$ cat config.mk
export PLATFORM = asap7
export DESIGN_NAME = pong_game_ctrl
export DESIGN_NICKNAME = d
export VERILOG_FILES = /design/src/rtl/pong_pkg.sv /design/src/rtl/pong_frame_tick.sv /design/src/rtl/pong_game_ctrl.sv
export SDC_FILE = /design/constraint.sdc
export NUM_CORES = 1
export LEC_CHECK = 0
export BUFFER_PORTS_ARGS = -buffer_cell BUFx2_ASAP7_75t_R
export CAP_MARGIN = 5
export CORE_ASPECT_RATIO = 1.75
export CORE_MARGIN = 1
export CORE_UTILIZATION = 30
export CORNER = BC
export CTS_CLUSTER_SIZE = 40
export DETAILED_ROUTE_END_ITERATION = 6
export PLACE_DENSITY = 0.62
export REMOVE_ABC_BUFFERS = 1
export SLEW_MARGIN = 5
export SYNTH_ARGS = -nofsm -noshare
export SYNTH_HDL_FRONTEND = slang
export SYNTH_HIERARCHICAL = 1
export SYNTH_MINIMUM_KEEP_SIZE = 0
export SYNTH_SLANG_ARGS = --single-unit
$ cat constraint.sdc
# times in ps, capacitances in fF
create_clock -name clk -period 343 [get_ports clk]
set_input_delay 68.6 -clock clk [delete_from_list [all_inputs] [get_ports clk]]
set_output_delay 68.6 -clock clk [all_outputs]
set_load 2 [all_outputs]
$ cat src/rtl/pong_pkg.sv
//------------------------------------------------------------------------------
// Module  : pong_pkg
// Brief   : Shared state encodings, screen geometry and game constants for pong.
// Revision: 1.0 - initial release
//------------------------------------------------------------------------------
`default_nettype none

package pong_pkg;

    typedef enum logic [2:0] {
        S_IDLE   = 3'd0,
        S_SERVE  = 3'd1,
        S_PLAY   = 3'd2,
        S_SCORED = 3'd3,
        S_OVER   = 3'd4
    } game_state_t;

    // Geometry is 11 bits wide so that ball_x + BALL_SIZE can never wrap.
    localparam logic [10:0] SCREEN_W    = 11'd640;
    localparam logic [10:0] SCREEN_H    = 11'd480;
    localparam logic [10:0] WALL_TOP    = 11'd0;
    localparam logic [10:0] WALL_BOTTOM = 11'd400;
    localparam logic [10:0] BALL_SIZE   = 11'd16;
    localparam logic [10:0] PADDLE_LX   = 11'd16;
    localparam logic [10:0] PADDLE_RX   = 11'd608;
    localparam logic [10:0] PADDLE_H    = 11'd64;

    localparam logic [9:0]  TICK_LINE    = 10'd480;
    localparam logic [7:0]  SERVE_FRAMES = 8'd60;
    localparam logic [3:0]  WIN_SCORE    = 4'd9;
    localparam logic [7:0]  HITS_PER_UP  = 8'd4;
    localparam logic [2:0]  MAX_SPEED    = 3'd4;

    localparam logic DIR_POS = 1'b0;
    localparam logic DIR_NEG = 1'b1;

endpackage

`default_nettype wire

$ cat src/rtl/pong_frame_tick.sv
//------------------------------------------------------------------------------
// Module  : pong_frame_tick
// Brief   : Registered one-cycle frame tick when the scan reaches (0, TICK_LINE).
// Revision: 1.0 - initial release
//------------------------------------------------------------------------------
`default_nettype none

module pong_frame_tick #(
    parameter logic [9:0] TICK_LINE = 10'd480
) (
    input  logic       clk,
    input  logic       rst,
    input  logic [9:0] counter_x,
    input  logic [9:0] counter_y,
    output logic       frame_tick
);

    logic r_tick;

    always_ff @(posedge clk) begin
        if (rst) begin
            r_tick <= 1'b0;
        end else begin
            r_tick <= (counter_x == 10'd0) && (counter_y == TICK_LINE);
        end
    end

    assign frame_tick = r_tick;

endmodule

`default_nettype wire

$ cat src/rtl/pong_game_ctrl.sv
//------------------------------------------------------------------------------
// Module  : pong_game_ctrl
// Brief   : Pong sequencer: serve/play/score/over FSM, collisions and scores.
//           Define SPEEDUP_EN to raise ball speed with paddle hits.
// Revision: 1.0 - initial release
//------------------------------------------------------------------------------
`default_nettype none

module pong_game_ctrl
    import pong_pkg::*;
(
    input  logic       clk,
    input  logic       rst,
    input  logic       start,
    input  logic [9:0] counter_x,
    input  logic [9:0] counter_y,
    input  logic [9:0] ball_x,
    input  logic [9:0] ball_y,
    input  logic [9:0] paddle_ly,
    input  logic [9:0] paddle_ry,
    output logic       ball_load,
    output logic       ball_step,
    output logic       ball_dir_x,
    output logic       ball_dir_y,
    output logic [2:0] ball_speed,
    output logic [3:0] score_l,
    output logic [3:0] score_r,
    output logic [2:0] game_state,
    output logic       game_over
);

    logic        w_frame_tick;
    game_state_t r_state, w_state_n;
    logic        r_start_d, w_start_rise;
    logic        r_load, w_load_n, r_step, w_step_n;
    logic        r_dir_x, w_dir_x_n, r_dir_y, w_dir_y_n;
    logic [3:0]  r_score_l, w_score_l_n, r_score_r, w_score_r_n, w_new_score;
    logic [7:0]  r_frames, w_frames_n;
    logic        r_scorer_r, w_scorer_r_n;
    logic [2:0]  w_speed;
    logic [10:0] w_bx, w_by, w_bx_end, w_by_end, w_ply, w_pry;
    logic        w_top, w_bottom, w_hit_l, w_hit_r, w_miss_l, w_miss_r;

    pong_frame_tick #(
        .TICK_LINE (TICK_LINE)
    ) u_frame_tick (
        .clk        (clk),
        .rst        (rst),
        .counter_x  (counter_x),
        .counter_y  (counter_y),
        .frame_tick (w_frame_tick)
    );

    assign w_start_rise = start & ~r_start_d;

    assign w_bx     = {1'b0, ball_x};
    assign w_by     = {1'b0, ball_y};
    assign w_ply    = {1'b0, paddle_ly};
    assign w_pry    = {1'b0, paddle_ry};
    assign w_bx_end = w_bx + BALL_SIZE;
    assign w_by_end = w_by + BALL_SIZE;

    assign w_top    = (w_by <= WALL_TOP);
    assign w_bottom = (w_by_end >= WALL_BOTTOM);
    assign w_hit_l  = (r_dir_x == DIR_NEG) && (w_bx <= PADDLE_LX) &&
                      (w_by_end > w_ply) && (w_by < w_ply + PADDLE_H);
    assign w_hit_r  = (r_dir_x == DIR_POS) && (w_bx_end >= PADDLE_RX) &&
                      (w_by_end > w_pry) && (w_by < w_pry + PADDLE_H);
    // A paddle hit always beats a miss on the same tick.
    assign w_miss_l = !(w_hit_l || w_hit_r) && (w_bx <= {8'd0, w_speed});
    assign w_miss_r = !(w_hit_l || w_hit_r) && (w_bx_end >= SCREEN_W - {8'd0, w_speed});

    assign w_new_score = (r_scorer_r ? r_score_r : r_score_l) + 4'd1;

`ifdef SPEEDUP_EN
    logic [2:0] r_speed, w_speed_n;
    logic [7:0] r_hits, w_hits_n;
    assign w_speed = r_speed;
`else
    assign w_speed = 3'd1;
`endif

    always_comb begin
        w_state_n    = r_state;
        w_load_n     = 1'b0;
        w_step_n     = 1'b0;
        w_dir_x_n    = r_dir_x;
        w_dir_y_n    = r_dir_y;
        w_score_l_n  = r_score_l;
        w_score_r_n  = r_score_r;
        w_frames_n   = r_frames;
        w_scorer_r_n = r_scorer_r;
`ifdef SPEEDUP_EN
        w_speed_n    = r_speed;
        w_hits_n     = r_hits;
`endif
        case (r_state)
            S_IDLE, S_OVER: begin
                if (w_start_rise) begin
                    w_score_l_n = 4'd0;
                    w_score_r_n = 4'd0;
                    w_load_n    = 1'b1;
                    w_frames_n  = 8'd0;
                    w_state_n   = S_SERVE;
`ifdef SPEEDUP_EN
                    w_speed_n   = 3'd1;
                    w_hits_n    = 8'd0;
`endif
                end
            end
            S_SERVE: begin
                if (w_frame_tick) begin
                    if (r_frames == SERVE_FRAMES - 8'd1) begin
                        w_frames_n = 8'd0;
                        w_state_n  = S_PLAY;
                    end else begin
                        w_frames_n = r_frames + 8'd1;
                    end
                end
            end
            S_PLAY: begin
                if (w_frame_tick) begin
                    if (w_top)    w_dir_y_n = DIR_POS;
                    if (w_bottom) w_dir_y_n = DIR_NEG;
                    if (w_hit_l)  w_dir_x_n = DIR_POS;
                    if (w_hit_r)  w_dir_x_n = DIR_NEG;
`ifdef SPEEDUP_EN
                    if (w_hit_l || w_hit_r) begin
                        if (r_hits == HITS_PER_UP - 8'd1) begin
                            w_hits_n = 8'd0;
                            if (r_speed < MAX_SPEED) w_speed_n = r_speed + 3'd1;
                        end else begin
                            w_hits_n = r_hits + 8'd1;
                        end
                    end
`endif
                    if (w_miss_l || w_miss_r) begin
                        w_scorer_r_n = w_miss_l;
                        w_state_n    = S_SCORED;
                    end else begin
                        w_step_n = 1'b1;
                    end
                end
            end
            S_SCORED: begin
                if (r_scorer_r) w_score_r_n = w_new_score;
                else            w_score_l_n = w_new_score;
                if (w_new_score == WIN_SCORE) begin
                    w_state_n = S_OVER;
                end else begin
                    // Serve toward the player who just conceded.
                    w_load_n   = 1'b1;
                    w_dir_x_n  = r_scorer_r ? DIR_NEG : DIR_POS;
                    w_dir_y_n  = DIR_POS;
                    w_frames_n = 8'd0;
                    w_state_n  = S_SERVE;
`ifdef SPEEDUP_EN
                    w_speed_n  = 3'd1;
                    w_hits_n   = 8'd0;
`endif
                end
            end
            default: w_state_n = S_IDLE;
        endcase
    end

    always_ff @(posedge clk) begin
        // Tracks start during reset too, so a held button cannot start a game on release.
        r_start_d <= start;
        if (rst) begin
            r_state    <= S_IDLE;
            r_load     <= 1'b0;
            r_step     <= 1'b0;
            r_dir_x    <= DIR_POS;
            r_dir_y    <= DIR_POS;
            r_score_l  <= 4'd0;
            r_score_r  <= 4'd0;
            r_frames   <= 8'd0;
            r_scorer_r <= 1'b0;
`ifdef SPEEDUP_EN
            r_speed    <= 3'd1;
            r_hits     <= 8'd0;
`endif
        end else begin
            r_state    <= w_state_n;
            r_load     <= w_load_n;
            r_step     <= w_step_n;
            r_dir_x    <= w_dir_x_n;
            r_dir_y    <= w_dir_y_n;
            r_score_l  <= w_score_l_n;
            r_score_r  <= w_score_r_n;
            r_frames   <= w_frames_n;
            r_scorer_r <= w_scorer_r_n;
`ifdef SPEEDUP_EN
            r_speed    <= w_speed_n;
            r_hits     <= w_hits_n;
`endif
        end
    end

    assign ball_load  = r_load;
    assign ball_step  = r_step;
    assign ball_dir_x = r_dir_x;
    assign ball_dir_y = r_dir_y;
    assign ball_speed = w_speed;
    assign score_l    = r_score_l;
    assign score_r    = r_score_r;
    assign game_state = r_state;
    assign game_over  = (r_state == S_OVER);

endmodule

`default_nettype wire

$ cat asap7_excerpts/config.mk
# Excerpt of asap7/config.mk
# A value set with ?= is a default, which the design's own settings replace.
export DONT_USE_CELLS          = *x1p*_ASAP7* *xp*_ASAP7*
export DONT_USE_CELLS          += SDF* ICG*
export IO_PLACER_H             ?= M4
export IO_PLACER_V             ?= M5
export PLACE_DENSITY ?= 0.60
export MIN_ROUTING_LAYER       ?= M2
export MIN_CLK_ROUTING_LAYER   ?= M4
export MAX_ROUTING_LAYER       ?= M7
$ cat asap7_excerpts/tech.lef
# Excerpt of asap7/lef/asap7_tech_1x_201209.lef
LAYER M2
  TYPE ROUTING ;
  DIRECTION HORIZONTAL ;
  WIDTH 0.018 ;
  PITCH 0.045 0.036 ;
END M2
LAYER M3
  TYPE ROUTING ;
  DIRECTION VERTICAL ;
  PITCH 0.036 ;
  WIDTH 0.018 ;
END M3
LAYER M4
  TYPE ROUTING ;
  DIRECTION HORIZONTAL ;
  PITCH 0.048 ;
  WIDTH 0.024 ;
END M4
LAYER M5
  TYPE ROUTING ;
  DIRECTION VERTICAL ;
  PITCH 0.048 ;
  WIDTH 0.024 ;
END M5
LAYER M6
  TYPE ROUTING ;
  DIRECTION HORIZONTAL ;
  PITCH 0.064 ;
  WIDTH 0.032 ;
END M6
LAYER M7
  TYPE ROUTING ;
  DIRECTION VERTICAL ;
  PITCH 0.064 ;
  WIDTH 0.032 ;
  TYPE ROUTING ;
  DIRECTION VERTICAL ;
END M7
# Excerpt of asap7/lef/asap7sc7p5t_28_R_1x_220121a.lef
SITE asap7sc7p5t
  CLASS CORE ;
  SIZE 0.054 BY 0.270 ;
END asap7sc7p5t
$ cat asap7_excerpts/setRC.tcl
# Excerpt of asap7/setRC.tcl
# kohm/um and fF/um, for estimates until the routed wires are extracted.
set_layer_rc -layer M2 -resistance 4.62311E-02 -capacitance 1.84542E-01
set_layer_rc -layer M3 -resistance 3.63251E-02 -capacitance 1.53955E-01
set_layer_rc -layer M4 -resistance 2.03083E-02 -capacitance 1.89434E-01
set_layer_rc -layer M5 -resistance 1.93005E-02 -capacitance 1.71593E-01
set_layer_rc -layer M6 -resistance 1.18619E-02 -capacitance 1.76146E-01
set_layer_rc -layer M7 -resistance 1.25311E-02 -capacitance 1.47030E-01
set_wire_rc -signal -resistance 3.23151E-02 -capacitance 1.73323E-01
set_wire_rc -clock -resistance 5.13971E-02 -capacitance 1.44549E-01
$ cat asap7_excerpts/cells.lib
/* Parts of the Liberty data used for synthesis and timing (excerpt, values as in the source). It
   holds, for a selection of cell families, the type with the most total area after synthesis of the
   first run. It also covers part of the worst setup path after layout of the first run. Some of
   that path's arcs have their delay table, in full. Of an arc's conditions, only those that set its
   delay on the path are kept. Units and nominal conditions, the same in each file, are given once.
   Other cells, attributes and tables are omitted. */
/* asap7/lib/NLDM/asap7sc7p5t_AO_RVT_FF_nldm_211120.lib.gz */
library (asap7sc7p5t_AO_RVT_FF_nldm_211120) {
  delay_model : table_lookup;
  capacitive_load_unit (1,ff);
  leakage_power_unit : "1pW";
  time_unit : "1ps";
  voltage_unit : "1V";
  nom_temperature : 0;
  nom_voltage : 0.77;
  operating_conditions (PVT_0P77V_0C) {
    process : 1;
    temperature : 0;
    voltage : 0.77;
  }
  lu_table_template (delay_template_7x7_x1) {
    variable_1 : input_net_transition;
    variable_2 : total_output_net_capacitance;
  }
  cell (AO21x1_ASAP7_75t_R) {
    area : 0.08748;
    leakage_power () {
      value : 82.0151;
    }
    pin (Y) {
      direction : output;
      function : "(A1 * A2) + (B)";
    }
    pin (A1) {
      direction : input;
      capacitance : 0.620008;
    }
    pin (A2) {
      direction : input;
      capacitance : 0.634173;
    }
    pin (B) {
      direction : input;
      capacitance : 0.634463;
    }
  }
  cell (AOI21x1_ASAP7_75t_R) {
    area : 0.11664;
    pin (Y) {
      direction : output;
      function : "(!A1 * !B) + (!A2 * !B)";
      timing () {
        related_pin : "A1";
        timing_sense : negative_unate;
        timing_type : combinational;
        cell_rise (delay_template_7x7_x1) {
          index_1 ("5, 10, 20, 40, 80, 160, 320");
          index_2 ("0.36, 0.72, 1.44, 2.88, 5.76, 11.52, 23.04");
          values ( \
            "5.96814, 7.00437, 8.97875, 12.7661, 20.1556, 34.7842, 63.9627", \
            "6.90835, 8.06032, 10.0689, 13.8955, 21.3279, 36.0135, 65.1987", \
            "8.19471, 9.52115, 11.8893, 16.1288, 23.6446, 38.3999, 67.5834", \
            "10.0914, 11.7436, 14.5985, 19.5889, 28.0893, 42.9824, 72.2318", \
            "12.8026, 14.9031, 18.5292, 24.7752, 35.0048, 51.9836, 82.2085", \
            "16.9301, 19.694, 24.4606, 32.3027, 45.0723, 65.3918, 100.019", \
            "23.0616, 26.7893, 33.0203, 43.1364, 59.5542, 85.3671, 126.967" \
          );
        }
      }
    }
    pin (A1) {
      direction : input;
      capacitance : 1.23979;
    }
    pin (A2) {
      direction : input;
      capacitance : 1.08977;
    }
    pin (B) {
      direction : input;
      capacitance : 1.24162;
    }
  }
}
/* asap7/lib/NLDM/asap7sc7p5t_INVBUF_RVT_FF_nldm_220122.lib.gz */
library (asap7sc7p5t_INVBUF_RVT_FF_nldm_211120) {
  cell (INVx1_ASAP7_75t_R) {
    area : 0.04374;
    leakage_power () {
      value : 32.6162;
    }
    pin (Y) {
      direction : output;
      function : "!A";
    }
    pin (A) {
      direction : input;
      capacitance : 0.683716;
    }
  }
}
/* asap7/lib/NLDM/asap7sc7p5t_OA_RVT_FF_nldm_211120.lib.gz */
library (asap7sc7p5t_OA_RVT_FF_nldm_211120) {
  lu_table_template (delay_template_7x7_x1) {
    variable_1 : input_net_transition;
    variable_2 : total_output_net_capacitance;
  }
  cell (OA211x2_ASAP7_75t_R) {
    area : 0.11664;
    pin (Y) {
      direction : output;
      function : "(A1 * B * C) + (A2 * B * C)";
      timing () {
        related_pin : "C";
        timing_sense : positive_unate;
        timing_type : combinational;
        when : "(A1 * A2 * B)";
        cell_fall (delay_template_7x7_x1) {
          index_1 ("5, 10, 20, 40, 80, 160, 320");
          index_2 ("1.44, 2.88, 5.76, 11.52, 23.04, 46.08, 92.16");
          values ( \
            "27.1437, 30.0481, 34.6625, 42.3958, 56.3538, 83.3534, 137.074", \
            "28.6706, 31.5883, 36.2155, 43.9349, 57.895, 84.929, 138.605", \
            "31.9513, 34.8739, 39.486, 47.2416, 61.2327, 88.2592, 141.959", \
            "39.046, 41.9706, 46.5695, 54.2892, 68.2576, 95.2904, 148.977", \
            "51.105, 54.2167, 59.0118, 66.8086, 80.8461, 107.709, 161.442", \
            "68.6112, 72.0345, 77.2663, 85.5249, 99.8177, 126.838, 180.398", \
            "94.7547, 98.6063, 104.514, 113.382, 128.08, 155.176, 208.584" \
          );
        }
      }
    }
    pin (A1) {
      direction : input;
      capacitance : 0.541166;
    }
    pin (A2) {
      direction : input;
      capacitance : 0.570419;
    }
    pin (B) {
      direction : input;
      capacitance : 0.437017;
    }
    pin (C) {
      direction : input;
      capacitance : 0.447261;
    }
  }
}
/* asap7/lib/NLDM/asap7sc7p5t_SIMPLE_RVT_FF_nldm_211120.lib.gz */
library (asap7sc7p5t_SIMPLE_RVT_FF_nldm_250407) {
  cell (OR3x1_ASAP7_75t_R) {
    area : 0.08748;
    cell_leakage_power : 72.8067;
    leakage_power () {
      value : 72.8067;
    }
    pin (Y) {
      direction : output;
      function : "(A) + (B) + (C)";
    }
    pin (A) {
      direction : input;
      capacitance : 0.653695;
    }
    pin (B) {
      direction : input;
      capacitance : 0.613187;
    }
    pin (C) {
      direction : input;
      capacitance : 0.646268;
    }
  }
  cell (XNOR2x2_ASAP7_75t_R) {
    area : 0.16038;
    cell_leakage_power : 154.365;
    leakage_power () {
      value : 154.365;
    }
    pin (Y) {
      direction : output;
      function : "(A * B) + (!A * !B)";
    }
    pin (A) {
      direction : input;
      capacitance : 1.08224;
    }
    pin (B) {
      direction : input;
      capacitance : 1.01434;
    }
  }
}
/* asap7/lib/NLDM/asap7sc7p5t_SEQ_RVT_FF_nldm_220123.lib */
library (asap7sc7p5t_SEQ_RVT_FF_nldm_220123) {
  cell (DFFHQNx1_ASAP7_75t_R) {
    area : 0.2916;
    leakage_power () {
      value : 150.698;
    }
    pin (QN) {
      direction : output;
      function : "IQN";
    }
    pin (CLK) {
      direction : input;
      capacitance : 0.52201;
    }
    pin (D) {
      direction : input;
      capacitance : 0.62135;
    }
    ff (IQN,IQNN) {
      clocked_on : "CLK";
      next_state : "!D";
    }
  }
}
Word level (Yosys, flattened, before mapping)

Index checks and enable logic that the tools add are counted.

Flip-flop bits (word level): 26
Input bits: 63
Output and inout port bits: 19
Logic and storage cells: 108

$add $sub $neg: 6
$lt $le $gt $ge: 10
Eq/ne operators: 17
Multiplexer cells: 33
Bitwise gates (word level): 5
Reductions and logical operators: 26

Operator list:

| kind                                                                | number |
|---|---|
| 2-to-1 mux 8 bit                                                    | 4 |
| one-hot mux 8 bit (3 select lines)                                  | 1 |
| adder 10 x 5 -> 11 bit, second input constant                       | 2 |
| adder 10 x 7 -> 11 bit, second input constant                       | 2 |
| greater-or-equal comparator 11 x 10 -> 1 bit, second input constant | 2 |
| > comparator 11 x 10 -> 1 bit                                       | 2 |
| less-than comparator 10 x 11 -> 1 bit                               | 2 |
| <= comparator 10 x 1 -> 1 bit, second input constant                | 2 |
| 2-to-1 mux 3 bit                                                    | 6 |
| 2-to-1 mux 4 bit                                                    | 4 |
| one-hot mux 4 bit (2 select lines)                                  | 2 |
| 2-to-1 mux 1 bit                                                    | 12 |
| inequality test 2 bit, second input constant                        | 6 |
| one-hot mux 3 bit (4 select lines)                                  | 1 |
| AND reduction 4 bit                                                 | 3 |
| greater-or-equal comparator 11 x 9 -> 1 bit, second input constant  | 1 |
| equality test 10 x 9 -> 1 bit, second input constant                | 1 |
| <= comparator 10 x 5 -> 1 bit, second input constant                | 1 |
| zero test 10 bit                                                    | 1 |
| logical AND 1 bit                                                   | 9 |
| AND reduction 3 bit                                                 | 3 |
| adder 8 x 1 -> 8 bit, second input constant                         | 1 |
| equality test 8 x 6 -> 1 bit, second input constant                 | 1 |
| equality test 3 x 2 -> 1 bit, second input constant                 | 2 |
| other kinds (17)                                                    | 26 |

Longest topological paths before layout

Gate-level depths: netlist of the first run.

Word-level depth: 12
Gate-level depth with buffers: 11
Gate-level depth less buffers: 9

Cells and area by module

The synthesis of the first run kept the hierarchy.

By module, submodules not included:

| module          | times used | cells an instance | area an instance (sq um) | sequential area each (sq um) |
|---|---|---|---|---|
| pong_game_ctrl  | 1          | 372               | 41.990                   | 7.290 |
| pong_frame_tick | 1          | 11                | 1.210                    | 0.292 |

Worst setup path after synthesis of the first run

Ideal clock, no wire load.

Kind: in2reg
Start: input port ball_y[8]
End: register r_scorer_r
Library setup time: 14.0 ps
Arrival: 290.4 ps
Data required time: 329.0 ps
Setup slack: 38.7 ps
Stages: 10
Buffers on the path: 1
Cells stage by stage: BUFx6f -> AND5x2 -> OAI21x1 -> OA211x2 -> AND4x2 -> OA211x2 -> OR4x1 -> AO21x2 -> OR5x1 -> AOI21x1

Longest elaborated chain between the ends: 9
Elaborated cells between the ends (all ways): 15
Classes of those cells: 1 x add/sub; 4 x order compare; 10 x reduce/logical

RTL lines:

| item                                                    | line                                       | text |
|---|---|---|
| start, declared                                         | pong_game_ctrl.sv:18                       | `input logic [9:0] ball_y,` |
| adder 10 x 5 -> 11 bit                                  | pong_game_ctrl.sv:61                       | `assign w_by_end = w_by + BALL_SIZE;` |
| > comparator 11 x 10 -> 1 bit, on equally long branches | pong_game_ctrl.sv:66, pong_game_ctrl.sv:68 |  |
| logical AND 1 bit, on equally long branches             | pong_game_ctrl.sv:65, pong_game_ctrl.sv:67 |  |
| logical AND 1 bit, on equally long branches             | pong_game_ctrl.sv:66, pong_game_ctrl.sv:68 |  |
| logical OR 1 bit (*)                                    | pong_game_ctrl.sv:70, pong_game_ctrl.sv:71 |  |
| zero test 1 bit (*)                                     | pong_game_ctrl.sv:70, pong_game_ctrl.sv:71 |  |
| logical AND 1 bit, on equally long branches             | pong_game_ctrl.sv:70, pong_game_ctrl.sv:71 |  |
| logical OR 1 bit                                        | pong_game_ctrl.sv:137                      | `if (w_miss_l \|\| w_miss_r) begin` |
| AND reduction 3 bit (no line)                           | --                                         |  |
| end signal, assigned                                    | pong_game_ctrl.sv:193                      | `r_scorer_r <= w_scorer_r_n;` |
| end, declared                                           | pong_game_ctrl.sv:39                       | `logic r_scorer_r, w_scorer_r_n;` |

Every way passes the cells marked *; elsewhere a longest branch is shown, timed or not.
A chain may end at the register's enable or synchronous reset.

Worst setup path in the final report of the first run

Start: input port ball_y[4]
End: register r_scorer_r

Same word-level chain as after synthesis.

Cells and area after synthesis of the first run, for the excerpt's cell types

Cells by type:

| cell             | number | area (sq um) |
|---|---|---|
| DFFHQNx1         | 26     | 7.582 |
| XNOR2x2          | 17     | 2.726 |
| AO21x1           | 29     | 2.537 |
| INVx1            | 54     | 2.362 |
| OR3x1            | 22     | 1.925 |
| OA211x2          | 15     | 1.750 |
| AOI21x1          | 11     | 1.283 |
| other types (35) | 209    | 23.036 |
| all cells        | 383    | 43.201 |

Cell delays on the worst setup path of the routed design of the first run

With extracted wires. A load is pins plus wire; the timer also models wire resistance, so a delay can differ from the table's value at that load.

Kind: in2reg
Input arrival: 68.6 ps

Arcs:

| cell    | timing arc | edge in and out | wire delay to the input (ps) | input transition (ps) | load capacitance (fF) | arc delay (ps) | arrival at the output (ps) |
|---|---|---|---|---|---|---|---|
| BUFx2   | A->Y       | rise->rise      | 0.0                          | 0.1                   | 12.12                 | 24.2           | 92.8 |
| AND5x2  | B->Y       | rise->rise      | 3.6                          | 43.2                  | 2.29                  | 33.9           | 130.3 |
| OAI21x1 | B->Y       | rise->fall      | 0.3                          | 15.0                  | 0.52                  | 8.2            | 138.8 |
| OA211x2 | C->Y       | fall->fall      | 0.0                          | 10.4                  | 1.56                  | 29.0           | 167.8 |
| AND4x2  | B->Y       | fall->fall      | 0.1                          | 11.4                  | 2.65                  | 16.5           | 184.5 |
| OA211x2 | C->Y       | fall->fall      | 0.1                          | 9.9                   | 0.78                  | 27.3           | 211.9 |
| OR4x1   | B->Y       | fall->fall      | 0.1                          | 9.4                   | 1.68                  | 28.2           | 240.2 |
| AO21x2  | A1->Y      | fall->fall      | 0.1                          | 15.1                  | 5.07                  | 25.8           | 266.1 |
| OR5x1   | C->Y       | fall->fall      | 0.4                          | 18.3                  | 1.37                  | 35.0           | 301.5 |
| AOI21x1 | A1->Y      | fall->rise      | 0.1                          | 15.0                  | 0.72                  | 8.8            | 310.3 |

Arrival: 310.4 ps
Data required time: 371.8 ps
Setup slack: 61.4 ps

==> reports/qor.csv, run 1 <==
stage,metric,value,unit
synthesis,synth.avg_cell_area,0.113,um2
place,post-dp-hpwl,870,um
cts,clock_latency,41,ps
cells_and_area,stdcell_area,51.0,um2
cells_and_area,n_fill_cell,738,
worst_setup_path,cpMaxStageDelayCell,OR5x1,
sta,rsz0062_at_grt,no,
cts,cts_buffers,3,
worst_setup_path,reg2reg_depth,9,
die,start_util,30.6,%
drt,route.detailed.drc,0,
cells_and_area,seq_area,7.58,um2
worst_setup_path,arrival,310,ps
synthesis,yosysTopAreaCell,DFFHQNx1,
sta,fin_crit,282,ps
drt,drt-vias-per-instance,6.54,
drt,drtAntennaViolNets,0,
sta,tns,0,ps
drt,routedWlPerCell,1.81,um
sta,setup_viol,0,
worst_setup_path,cp-end-kind,flop,
place,dpl.cell_count,556,
die,coreArea,141,um2
drt,wl_m3,573,um
drt,drt_iter0_drc,105,
synthesis,synth_top_area_share,17.5,%
cells_and_area,final_cells,560,
worst_setup_path,r2r-start,r_scorer_r,
min_path,holdPathStages,1,
place,dpl_cell_area,50.6,um2
global_routing,grt_start_max_net_pins,17,
place,place_congestion,0.529,
global_routing,grt_use_total,6.07,%
cts,clockBufferDepth,2,
cells_and_area,fin_nets,508,
sta,slew_headroom,78.1,%
die,rows,58,
synthesis,yosysWarnings,33,
cts,cts_tree,built,
cells_and_area,layout-drive-gt1-share,39.9,%
worst_setup_path,critPathLaunchType,primary input,
drt,finalWirelength,1.02,mm
global_routing,grt_pass1_vias,3683,
min_path,hold_start,start,
job,drv_cap,0,
cells_and_area,areaGrowthSynthToFinish,18.1,%
min_path,hold_path_end,r_start_d,
synthesis,syn-cell-area,43.2,um2
synthesis,syn_inst,383,
worst_setup_path,crit_path_max_fanout,12,
die,die_area,198,um2
sta,hold_viol,0,
die,dieWidth,11.1,um
synthesis,async_flop_share,0,%
cts,cts_resized,0,
place,io_buffers,78,
sta,worst_slew_pin_slew,70.2,ps
drt,dr_wl_m4,78,um
cells_and_area,multiInputGateArea,30.9,um2
global_routing,gr-total-overflow,0,
synthesis,synthFlopType,DFFHQNx1,
global_routing,grt_pass1_wl,1.64,mm
synthesis,yosysSeqAreaShare,17.5,%
status,status,finished clean,
cts,cts_root_buf,BUFx4,
cts,cts.sinks,26,
worst_setup_path,rrSetupSlack,67,ps
synthesis,synth-seq-cells,26,
sta,fin_crit_sh,82.1,%
sta,drv_slew,0,
sta,setup_ws,61.4,ps
cells_and_area,fin_util,36.1,%
power,leakage,31.0,nW
worst_setup_path,slowest_delay,35,ps
worst_setup_path,crit_top_cell,OA211x2,
sta,fin_skew,2.40,ps
cts,clkTransAtPathRegs,21,ps
cells_and_area,antenna_cells,0,
worst_setup_path,crit_chain,BUFx2 -> AND5x2 -> OAI21x1 -> OA211x2 -> AND4x2 -> OA211x2 -> OR4x1 -> AO21x2 -> OR5x1 -> AOI21x1,
cts,cts_hold_buf,0,
cts,cts_max_level,1,
place,preCtsSetupSlack,21.3,ps
worst_setup_path,crit_type,primary input to flop,
synthesis,synth.area.top_cells,"DFFHQNx1 (18%), XNOR2x2 (6.3%), AO21x1 (5.9%)",
synthesis,synth_cell_type_count,42,
power,power_density,6480,nW/um2
drt,m2Wirelength,321,um
power,peakVddDrop,2090,uV
drt,via_count,3660,
die,ioPinCount,82,
worst_setup_path,r2r_end,r_frames[7],
min_path,hp-class,primary input to flop,
cts,postCtsSetupRepairBufs,0,
drt,dr.pass1.iters,3,
sta,timing.fmax,3550,MHz
worst_setup_path,cp.required,372,ps
die,die_h,17.9,um
[stage by stage]
| step | total power, mW | hold WS [ps] |
|---|---|---|
| 2_1_floorplan | 0.224 | 43.8 |
| 4_1_cts | 0.331 | 26.7 |
| 5_1_grt | 0.340 | 26.5 |
| 6_report | 0.331 | 27.2 |
| 3_5_place_dp | 0.271 | 46.1 |
| 3_3_place_gp | 0.270 | 45.5 |
[registers in the layout, summed over array words and instances, names as in the netlist]
register                 cells
ball_dir_x                   1
ball_dir_y                   1
ball_load                    1
ball_step                    1
game_state                   3
r_frames                     8
r_scorer_r                   1
r_start_d                    1
score_l                      4
score_r                      4
u_frame_tick/frame_tick      1
[how the worst max path moves through the flow]
stage	start	endpoint	slack (ps)
after floorplan	ball_y[6]	r_scorer_r	41
after detailed placement	ball_y[6]	ball_dir_x	21
after global placement	ball_y[6]	ball_dir_x	23
final	ball_y[4]	r_scorer_r	61
after CTS	ball_y[6]	r_scorer_r	63
after global routing	ball_y[6]	r_scorer_r	56
[worst max-delay path: cells and delay by family]
family	cells	cell delay, ps
and+or+nand+nor	4	114
AOI/OAI and AO/OA	5	99
buffers and inverters	1	24
[synth_stat cells (all sizes together), types with 7 or more instances]
| cell | instances |
|---|---|
| MAJ | 8 |
| OA211 | 15 |
| XNOR2 | 18 |
| OR4 | 11 |
| AND4 | 11 |
| NAND2 | 19 |
| AND3 | 20 |
| AOI21 | 11 |
| XOR2 | 8 |
| OAI21 | 12 |
| AO21 | 30 |
| OA21 | 10 |
| OR3 | 22 |
| AO32 | 7 |
| DFFHQN | 26 |
| AND2 | 14 |
| NOR2 | 12 |
| INV | 54 |
| BUF | 28 |
[area by class of cell]
cell class	instances	share of cell area, %
Multi-Input combinational cell	273	60.6
Sequential cell	26	14.9
Tie cell	3	0.257
Timing Repair Buffer	84	12.2
Tap cell	116	6.63
Inverter	54	4.63
Clock buffer	4	0.829
[power breakdown]
part | internal [mW] | switching [mW] | leakage [nW]
registers | 0.117 | 0.00337 | 4.27
clock network | 0.0282 | 0.0362 | 0.315
logic | 0.0706 | 0.0755 | 26.4
[layout by cell type (no fill, tap or decap), drive strengths merged, types with 12 or more instances in the layout]
cell	synthesis	routed
OA211	15	15
NOR2	12	12
BUF	28	88
AND2	14	14
XNOR2	18	18
DFFHQN	26	26
NAND2	19	19
AND3	20	20
INV	54	54
AO21	30	30
OR3	22	22
OAI21	12	12
[routing by layer]
layer | up-vias | part of all wire (%) | global-route usage, %
M7 | - | 0 | 0
M6 | 0 | 0 | 0
M5 | 0 | 4.0 | 1.82
M4 | 44 | 7.7 | 1.73
M3 | 180 | 56 | 14.6
M2 | 1952 | 32 | 10.9
M1 | 1484 | - | -
[cell families (layout without fill, tap and decap cells)]
| family | count (synthesis) | after routing | synth area share [%] |
|---|---|---|---|
| fa+ha+maj | 8 | 8 | 2.43 |
| xor+xnor | 26 | 26 | 9.72 |
| other cells | 2 | 3 | 0.202 |
| compound gates | 113 | 113 | 31.7 |
| flops | 26 | 26 | 17.5 |
| simple gates | 126 | 126 | 27.7 |
| buf+inv | 82 | 142 | 10.7 |
Power figures use the tool's default switching activity.
==> inputs of run 2 (changes only) <==
--- a/config.mk
+++ b/config.mk
@@ -13,7 +13,7 @@
 export CORNER = BC
 export CTS_CLUSTER_SIZE = 40
 export DETAILED_ROUTE_END_ITERATION = 6
-export PLACE_DENSITY = 0.62
+export PLACE_DENSITY = 0.64
 export REMOVE_ABC_BUFFERS = 1
 export SLEW_MARGIN = 5
 export SYNTH_ARGS = -nofsm -noshare
==> constraint.sdc (replaced) <==
# times in ps, capacitances in fF
create_clock -name clk -period 240 [get_ports clk]
set_input_delay 48 -clock clk [delete_from_list [all_inputs] [get_ports clk]]
set_output_delay 48 -clock clk [all_outputs]
set_load 2 [all_outputs]
==> reports/qor.csv, run 2 (synthesized netlist as in run 1, its figures left out) <==
stage,metric,value,unit,change
status,status,finished clean,,unchanged
worst_setup_path,slowest_delay,35,ps,about the same
die,start_util,30.6,%,unchanged
drt,dr.pass1.iters,4,,was 3
cts,clockBufferDepth,2,,unchanged
cells_and_area,final_cells,632,,was 560
cells_and_area,largest_reg_flops,8,,unchanged
place,io_buffers,78,,unchanged
drt,drtAntennaViolNets,0,,unchanged
cells_and_area,final_common_cell,BUFx3,,was BUFx2
place,post-dp-hpwl,952,um,was 870 um
place,dpl.cell_count,627,,was 556
die,die_area,198,um2,unchanged
die,rows,58,,unchanged
global_routing,grt_start_max_net_pins,16,,was 17
global_routing,grt_use_total,6.45,%,was 6.07%
cells_and_area,layout-drive-gt1-share,48.6,%,was 39.9%
worst_setup_path,r2r-start,r_scorer_r,,unchanged
drt,via_count,3896,,was 3660
global_routing,grt_pass1_vias,3970,,was 3683
cells_and_area,antenna_cells,0,,unchanged
min_path,hold_start,start,,unchanged
worst_setup_path,reg2reg_depth,9,,unchanged
global_routing,gr-total-overflow,0,,unchanged
sta,fin_crit_sh,98.4,%,
sta,timing.fmax,4230,MHz,
cells_and_area,areaGrowthSynthToFinish,33.6,%,was 18.1%
sta,fin_skew,3.05,ps,was 2.40 ps
sta,slew_headroom,84.5,%,was 78.1%
worst_setup_path,startpoint,ball_y[8],,was ball_y[4]
global_routing,grt_pass1_wl,1.70,mm,was 1.64 mm
cts,cts_tree,built,,unchanged
worst_setup_path,crit_top_cell,OA211x2,,unchanged
worst_setup_path,crit_cells,10,,unchanged
cells_and_area,largest_register,r_frames,,unchanged
worst_setup_path,critPathLaunchType,primary input,,unchanged
sta,fin_crit,236,ps,
die,coreArea,141,um2,unchanged
worst_setup_path,cp.required,270,ps,was 372 ps
sta,rsz0062_at_grt,no,,unchanged
drt,route.detailed.drc,0,,unchanged
cts,cts.sinks,26,,unchanged
sta,worst_slew_pin_slew,49.6,ps,was 70.2 ps
drt,routedWlPerCell,1.69,um,was 1.81 um
cells_and_area,fin_nets,580,,was 508
worst_setup_path,cp-end-kind,flop,,unchanged
cells_and_area,fin_util,40.9,%,was 36.1%
sta,whs,5.93,ps,was 27.2 ps
sta,drv_slew,0,,unchanged
power,peakVddDrop,3010,uV,was 2090 uV
min_path,hp-class,primary input to flop,,unchanged
place,place_congestion,0.563,,was 0.529
worst_setup_path,arrival,266,ps,was 310 ps
worst_setup_path,crit_path_max_fanout,9,,was 12
die,dieWidth,11.1,um,unchanged
job,drv_cap,0,,unchanged
worst_setup_path,endpoint,r_scorer_r,,unchanged
worst_setup_path,crit_chain,BUFx6f -> AND5x2 -> OAI21x1 -> OA211x2 -> AND4x2 -> OA211x2 -> OR4x1 -> AO21x2 -> OR5x1 -> AOI21x1,,was BUFx2 -> AND5x2 -> OAI21x1 -> OA211x2 -> AND4x2 -> OA211x2 -> OR4x1 -> AO21x2 -> OR5x1 -> AOI21x1
drt,drt-vias-per-instance,6.16,,was 6.54
cts,cts_hold_buf,0,,unchanged
cts,cts_buffers,3,,unchanged
worst_setup_path,critPathTopFamily,simple AND/OR/NAND/NOR gates,,unchanged
die,die_h,17.9,um,unchanged
die,ioPinCount,82,,unchanged
sta,setup_viol,0,,unchanged
cts,cts_max_level,1,,unchanged
worst_setup_path,cpMaxStageDelayCell,OR5x1,,unchanged
cts,cts_root_buf,BUFx4,,unchanged
worst_setup_path,worst-path-buf-inv,1,,unchanged
cts,clock_latency,42,ps,was 41 ps
sta,hold_viol,0,,unchanged
cts,clkTransAtPathRegs,22,ps,was 21 ps
drt,drt_iter0_drc,118,,was 105
worst_setup_path,crit_type,primary input to flop,,unchanged
power,power_density,8850,nW/um2,was 6480 nW/um2
cells_and_area,mostFrequentLayoutCells,"BUFx3 (77), BUFx2 (73), INVx1 (52)",,"was BUFx2 (78), INVx1 (54), AO21x1 (29)"
worst_setup_path,rrSetupSlack,7,ps,was 67 ps
drt,finalWirelength,1.07,mm,was 1.02 mm
power,leakage,37.2,nW,was 31.0 nW
worst_setup_path,r2r_end,r_frames[7],,unchanged
-- run 2: final cells by class --
| cell class | instances | area [um2] |
|---|---|---|
| tie cells | 3 | 0.131 |
| flip-flops and latches | 26 | 7.58 |
| multi-input cells | 273 | 30.9 |
| repair buffers | 156 | 12.9 |
| clock buffers | 3 | 0.306 |
| fillers | 739 | 83.5 |
| clock inverters | 1 | 0.0729 |
| inverters | 54 | 2.39 |
| well taps | 116 | 3.38 |
-- run 2: worst min-delay path by stage --
stage,slack [ps],cells after the start,endpoint
finish,6,1,r_start_d
global route,5,1,r_start_d
CTS,5,1,r_start_d
detailed placement,46,2,r_frames[5]
global placement,45,2,r_frames[5]
floorplan,39,0,r_start_d
-- run 2: worst reg2reg max path, stage by stage (launching register included) --
cell and delay (ps):
DFFHQNx1 46, AND2x2 21, AO32x1 28, OAI21x1 10, OR2x2 19, OA21x2 19, NAND3x1 17, OR3x1 28
XOR2x2 25, AND2x2 14
-- run 2: power breakdown --
group          internal, mW  total [mW]  switching, mW
logic                 0.136       0.254          0.118
registers             0.167       0.170        0.00345
clock network        0.0327      0.0864         0.0538
total                 0.335       0.510          0.175
-- run 2: per-stage QoR --
stage	setup TNS, ps	power, mW	area (um2)	setup slack [ps]
after floorplan	-160	0.320	41.0	-41.7
after global placement	-206	0.425	56.8	-51.4
after detailed placement	-216	0.427	56.8	-53.4
after CTS	0	0.511	57.5	0.498
after global routing	0	0.525	57.7	1.14
final	0	0.510	57.7	3.86
-- run 2: metal layers --
metal	share of wire (%)	wire, um	vias to the layer above	GRT usage [%]
M1	-	-	1627	-
M2	31	328	2040	10.9
M7	0	0	-	0
M4	7.2	77	45	1.51
M3	57	605	184	15.9
M6	0	0	0	0
M5	5.1	54	0	2.40
-- run 2: timing repair --
item                                   in CTS  in global routing
pin swaps                                   0                 11
setup endpoints to repair                   2                  3
endpoints found under the hold margin       0                  0
gates resized for setup                     4                 10
setup buffers                               1                  0
==> inputs of run 3 (changes only) <==
--- a/config.mk
+++ b/config.mk
@@ -5,10 +5,10 @@
 export SDC_FILE = /design/constraint.sdc
 export NUM_CORES = 1
 export LEC_CHECK = 0
+export ABC_AREA = 1
 export BUFFER_PORTS_ARGS = -buffer_cell BUFx2_ASAP7_75t_R
 export CAP_MARGIN = 5
 export CORE_ASPECT_RATIO = 1.75
-export CORE_MARGIN = 1
 export CORE_UTILIZATION = 30
 export CORNER = BC
 export CTS_CLUSTER_SIZE = 40
==> reports/qor.csv, run 3 <==
stage,metric,value,unit,change
status,status,finished clean,,unchanged
sta,fin_crit_sh,97.4,%,was 98.4%
cells_and_area,final_cells,661,,was 632
place,dpl_cell_area,57.2,um2,was 56.8 um2
synthesis,yosysSeqAreaShare,16.5,%,was 17.5%
drt,finalWirelength,995,um,was 1.07 mm
worst_setup_path,slowest_delay,50,ps,was 35 ps
worst_setup_path,crit_chain,BUFx3 -> NOR2x1 -> AO21x1 -> AND3x2 -> AND2x4 -> NOR2x2 -> AND3x1 -> AND2x2 -> NAND2x2 -> OAI21x1 -> AOI21x1,,was BUFx6f -> AND5x2 -> OAI21x1 -> OA211x2 -> AND4x2 -> OA211x2 -> OR4x1 -> AO21x2 -> OR5x1 -> AOI21x1
cells_and_area,areaGrowthSynthToFinish,25.5,%,was 33.6%
min_path,hp-class,primary input to flop,,unchanged
synthesis,synth_top_area_share,16.5,%,was 17.5%
global_routing,grt_use_total,5.99,%,was 6.45%
synthesis,syn-cell-area,46.1,um2,was 43.2 um2
place,place_congestion,0.528,,was 0.563
cts,clockBufferDepth,2,,unchanged
die,die_h,18.4,um,was 17.9 um
power,power.total,583,uW,was 510 uW
die,die_area,209,um2,was 198 um2
cells_and_area,mostFrequentLayoutCells,"INVx1 (88), BUFx2 (78), NOR2x1 (47)",,"was BUFx3 (77), BUFx2 (73), INVx1 (52)"
synthesis,yosysWarnings,33,,unchanged
worst_setup_path,cp.required,273,ps,was 270 ps
sta,fin_skew,2.53,ps,was 3.05 ps
place,post-dp-hpwl,910,um,was 952 um
die,start_util,30.6,%,about the same
worst_setup_path,arrival,267,ps,was 266 ps
cts,cts_buffers,3,,unchanged
drt,routedWlPerCell,1.51,um,was 1.69 um
global_routing,grt_pass1_vias,3981,,was 3970
cts,cts_max_level,1,,unchanged
sta,drv_slew,0,,unchanged
sta,worst_slew_pin_slew,63.3,ps,was 49.6 ps
synthesis,synthFlopType,DFFHQNx1,,unchanged
synthesis,synth-seq-cells,26,,unchanged
synthesis,synth.avg_cell_area,0.106,um2,was 0.113 um2
place,dpl.cell_count,656,,was 627
global_routing,grt_pass1_wl,1.63,mm,was 1.70 mm
synthesis,synth_cell_type_count,37,,was 42
sta,setup_viol,0,,unchanged
worst_setup_path,critPathLaunchType,flop,,was primary input
drt,route.detailed.drc,0,,unchanged
cells_and_area,largest_reg_flops,8,,unchanged
sta,fin_crit,234,ps,was 236 ps
worst_setup_path,crit_path_max_fanout,6,,was 9
drt,drt-vias-per-instance,5.69,,was 6.16
synthesis,yosysTopAreaCell,DFFHQNx1,,unchanged
global_routing,grt_start_max_net_pins,15,,was 16
power,peakVddDrop,3370,uV,was 3010 uV
sta,tns,0,ps,unchanged
sta,timing.fmax,4280,MHz,was 4230 MHz
synthesis,synth.area.top_cells,"DFFHQNx1 (16%), NOR2x1 (8.9%), INVx1 (8.4%)",,"was DFFHQNx1 (18%), XNOR2x2 (6.3%), AO21x1 (5.9%)"
power,leakage,36.1,nW,was 37.2 nW
cells_and_area,fin_nets,605,,was 580
sta,slew_headroom,80.2,%,was 84.5%
worst_setup_path,crit_type,flop to flop,,was primary input to flop
cells_and_area,stdcell_area,57.8,um2,was 57.7 um2
global_routing,gr-total-overflow,0,,unchanged
drt,dr.pass1.iters,3,,was 4
die,dieWidth,11.4,um,was 11.1 um
job,drv_cap,0,,unchanged
synthesis,synth_commonest_cells,"INVx1 (89), NOR2x1 (47), NAND2x1 (44)",,"was INVx1 (54), AO21x1 (29), DFFHQNx1 (26)"
die,coreArea,150,um2,was 141 um2
drt,drtAntennaViolNets,0,,unchanged
cts,clkTransAtPathRegs,22,ps,about the same
cts,cts_tree,built,,unchanged
cts,cts.sinks,26,,unchanged
power,power_density,10100,nW/um2,was 8850 nW/um2
sta,hold_viol,0,,unchanged
cells_and_area,antenna_cells,0,,unchanged
cts,clock_latency,42,ps,about the same
cells_and_area,layout-drive-gt1-share,37.2,%,was 48.6%
sta,rsz0062_at_grt,no,,unchanged
place,io_buffers,78,,unchanged
synthesis,syn_inst,436,,was 383
synthesis,synth.most_common_cell,INVx1,,unchanged
cells_and_area,final_common_cell,INVx1,,was BUFx3
die,ioPinCount,82,,unchanged
die,rows,60,,was 58
worst_setup_path,cp-end-kind,flop,,unchanged
cts,cts_root_buf,BUFx4,,unchanged
drt,via_count,3761,,was 3896
worst_setup_path,cpMaxStageDelayCell,DFFHQNx1,,was OR5x1
drt,drt_iter0_drc,36,,was 118
synthesis,async_flop_share,0,%,unchanged
cells_and_area,largest_register,r_frames,,unchanged
cts,cts_hold_buf,0,,unchanged
run 3: cell types whose count changed in the layout (fill, tap and decap cells not counted), moves of 10 or more:
cell,previous run,this run
BUFx3,77,32
AOI21x1,11,33
NAND2x1,19,43
OR3x1,22,1
NOR2x1,12,47
OAI21x1,12,27
XNOR2x2,17,7
OA211x2,15,5
INVx1,52,88
run 3: layer usage:
metal  GRT usage (%)  up-vias  wire, um
M1                 -     1592         -
M2              9.93     1951       290
M3              14.0      154       554
M4              1.01       64        55
M5              3.73        0        95
M6                 0        0         0
M7                 0        -         0
run 3: worst max-delay path: cells and delay by family, from the launching register on:
| kind | cells | cell delay [ps] |
|---|---|---|
| compound gates | 3 | 38 |
| buf+inv | 1 | 23 |
| flops | 1 | 50 |
| simple gates | 7 | 112 |
run 3: final timing paths:
kind	startpoint	end	slack, ps	cells past startpoint
worst max-delay path	r_scorer_r	r_frames[6]	6	11
worst min-delay path	start	r_start_d	7	1
worst max register to register	r_scorer_r	r_frames[6]	6	11
worst min register to register	ball_dir_x	ball_dir_x	42	1
run 3: final cells by class:
| cell class | instances | area (um2) |
|---|---|---|
| multi-input combinational | 301 | 33.1 |
| inverter | 94 | 4.20 |
| sequential | 26 | 7.58 |
| timing repair buffer | 113 | 8.92 |
| fill | 795 | 92.6 |
| clock buffer | 4 | 0.423 |
| tap | 120 | 3.50 |
| tie | 3 | 0.131 |
run 3: what timing repair did:
action,CTS,global route
endpoints found under the hold margin,0,0
setup endpoints to repair,0,1
setup buffers,0,1
gates resized for setup,0,3
run 3: cell families (layout without fill, tap and decap cells):
family	Yosys count	in the layout	synth area share, %
compound gates	106	106	25.7
xor+xnor	22	22	7.69
fa+ha+maj	7	7	1.99
buf+inv	107	211	11.7
flops	26	26	16.5
other cells	2	3	0.190
simple gates	166	166	36.3
run 3: report_power, final:
| part | switching, mW | total (mW) | internal, mW |
|---|---|---|---|
| Clock | 0.0521 | 0.0924 | 0.0403 |
| Combinational | 0.170 | 0.306 | 0.136 |
| Sequential | 0.00811 | 0.185 | 0.177 |
| Total | 0.230 | 0.583 | 0.353 |
run 3: stage by stage:
step / worst slack, ps / utilization [%] / hold WS [ps]
detailed placement: -26.3 / 38.0 / 41.5
global route: 0.311 / 38.4 / 5.01
CTS: 7.84 / 38.3 / 5.81
global placement: -23.3 / 38.0 / 41.5
floorplan: -0.429 / - / 38.8
finish: 6.36 / 38.4 / 6.61
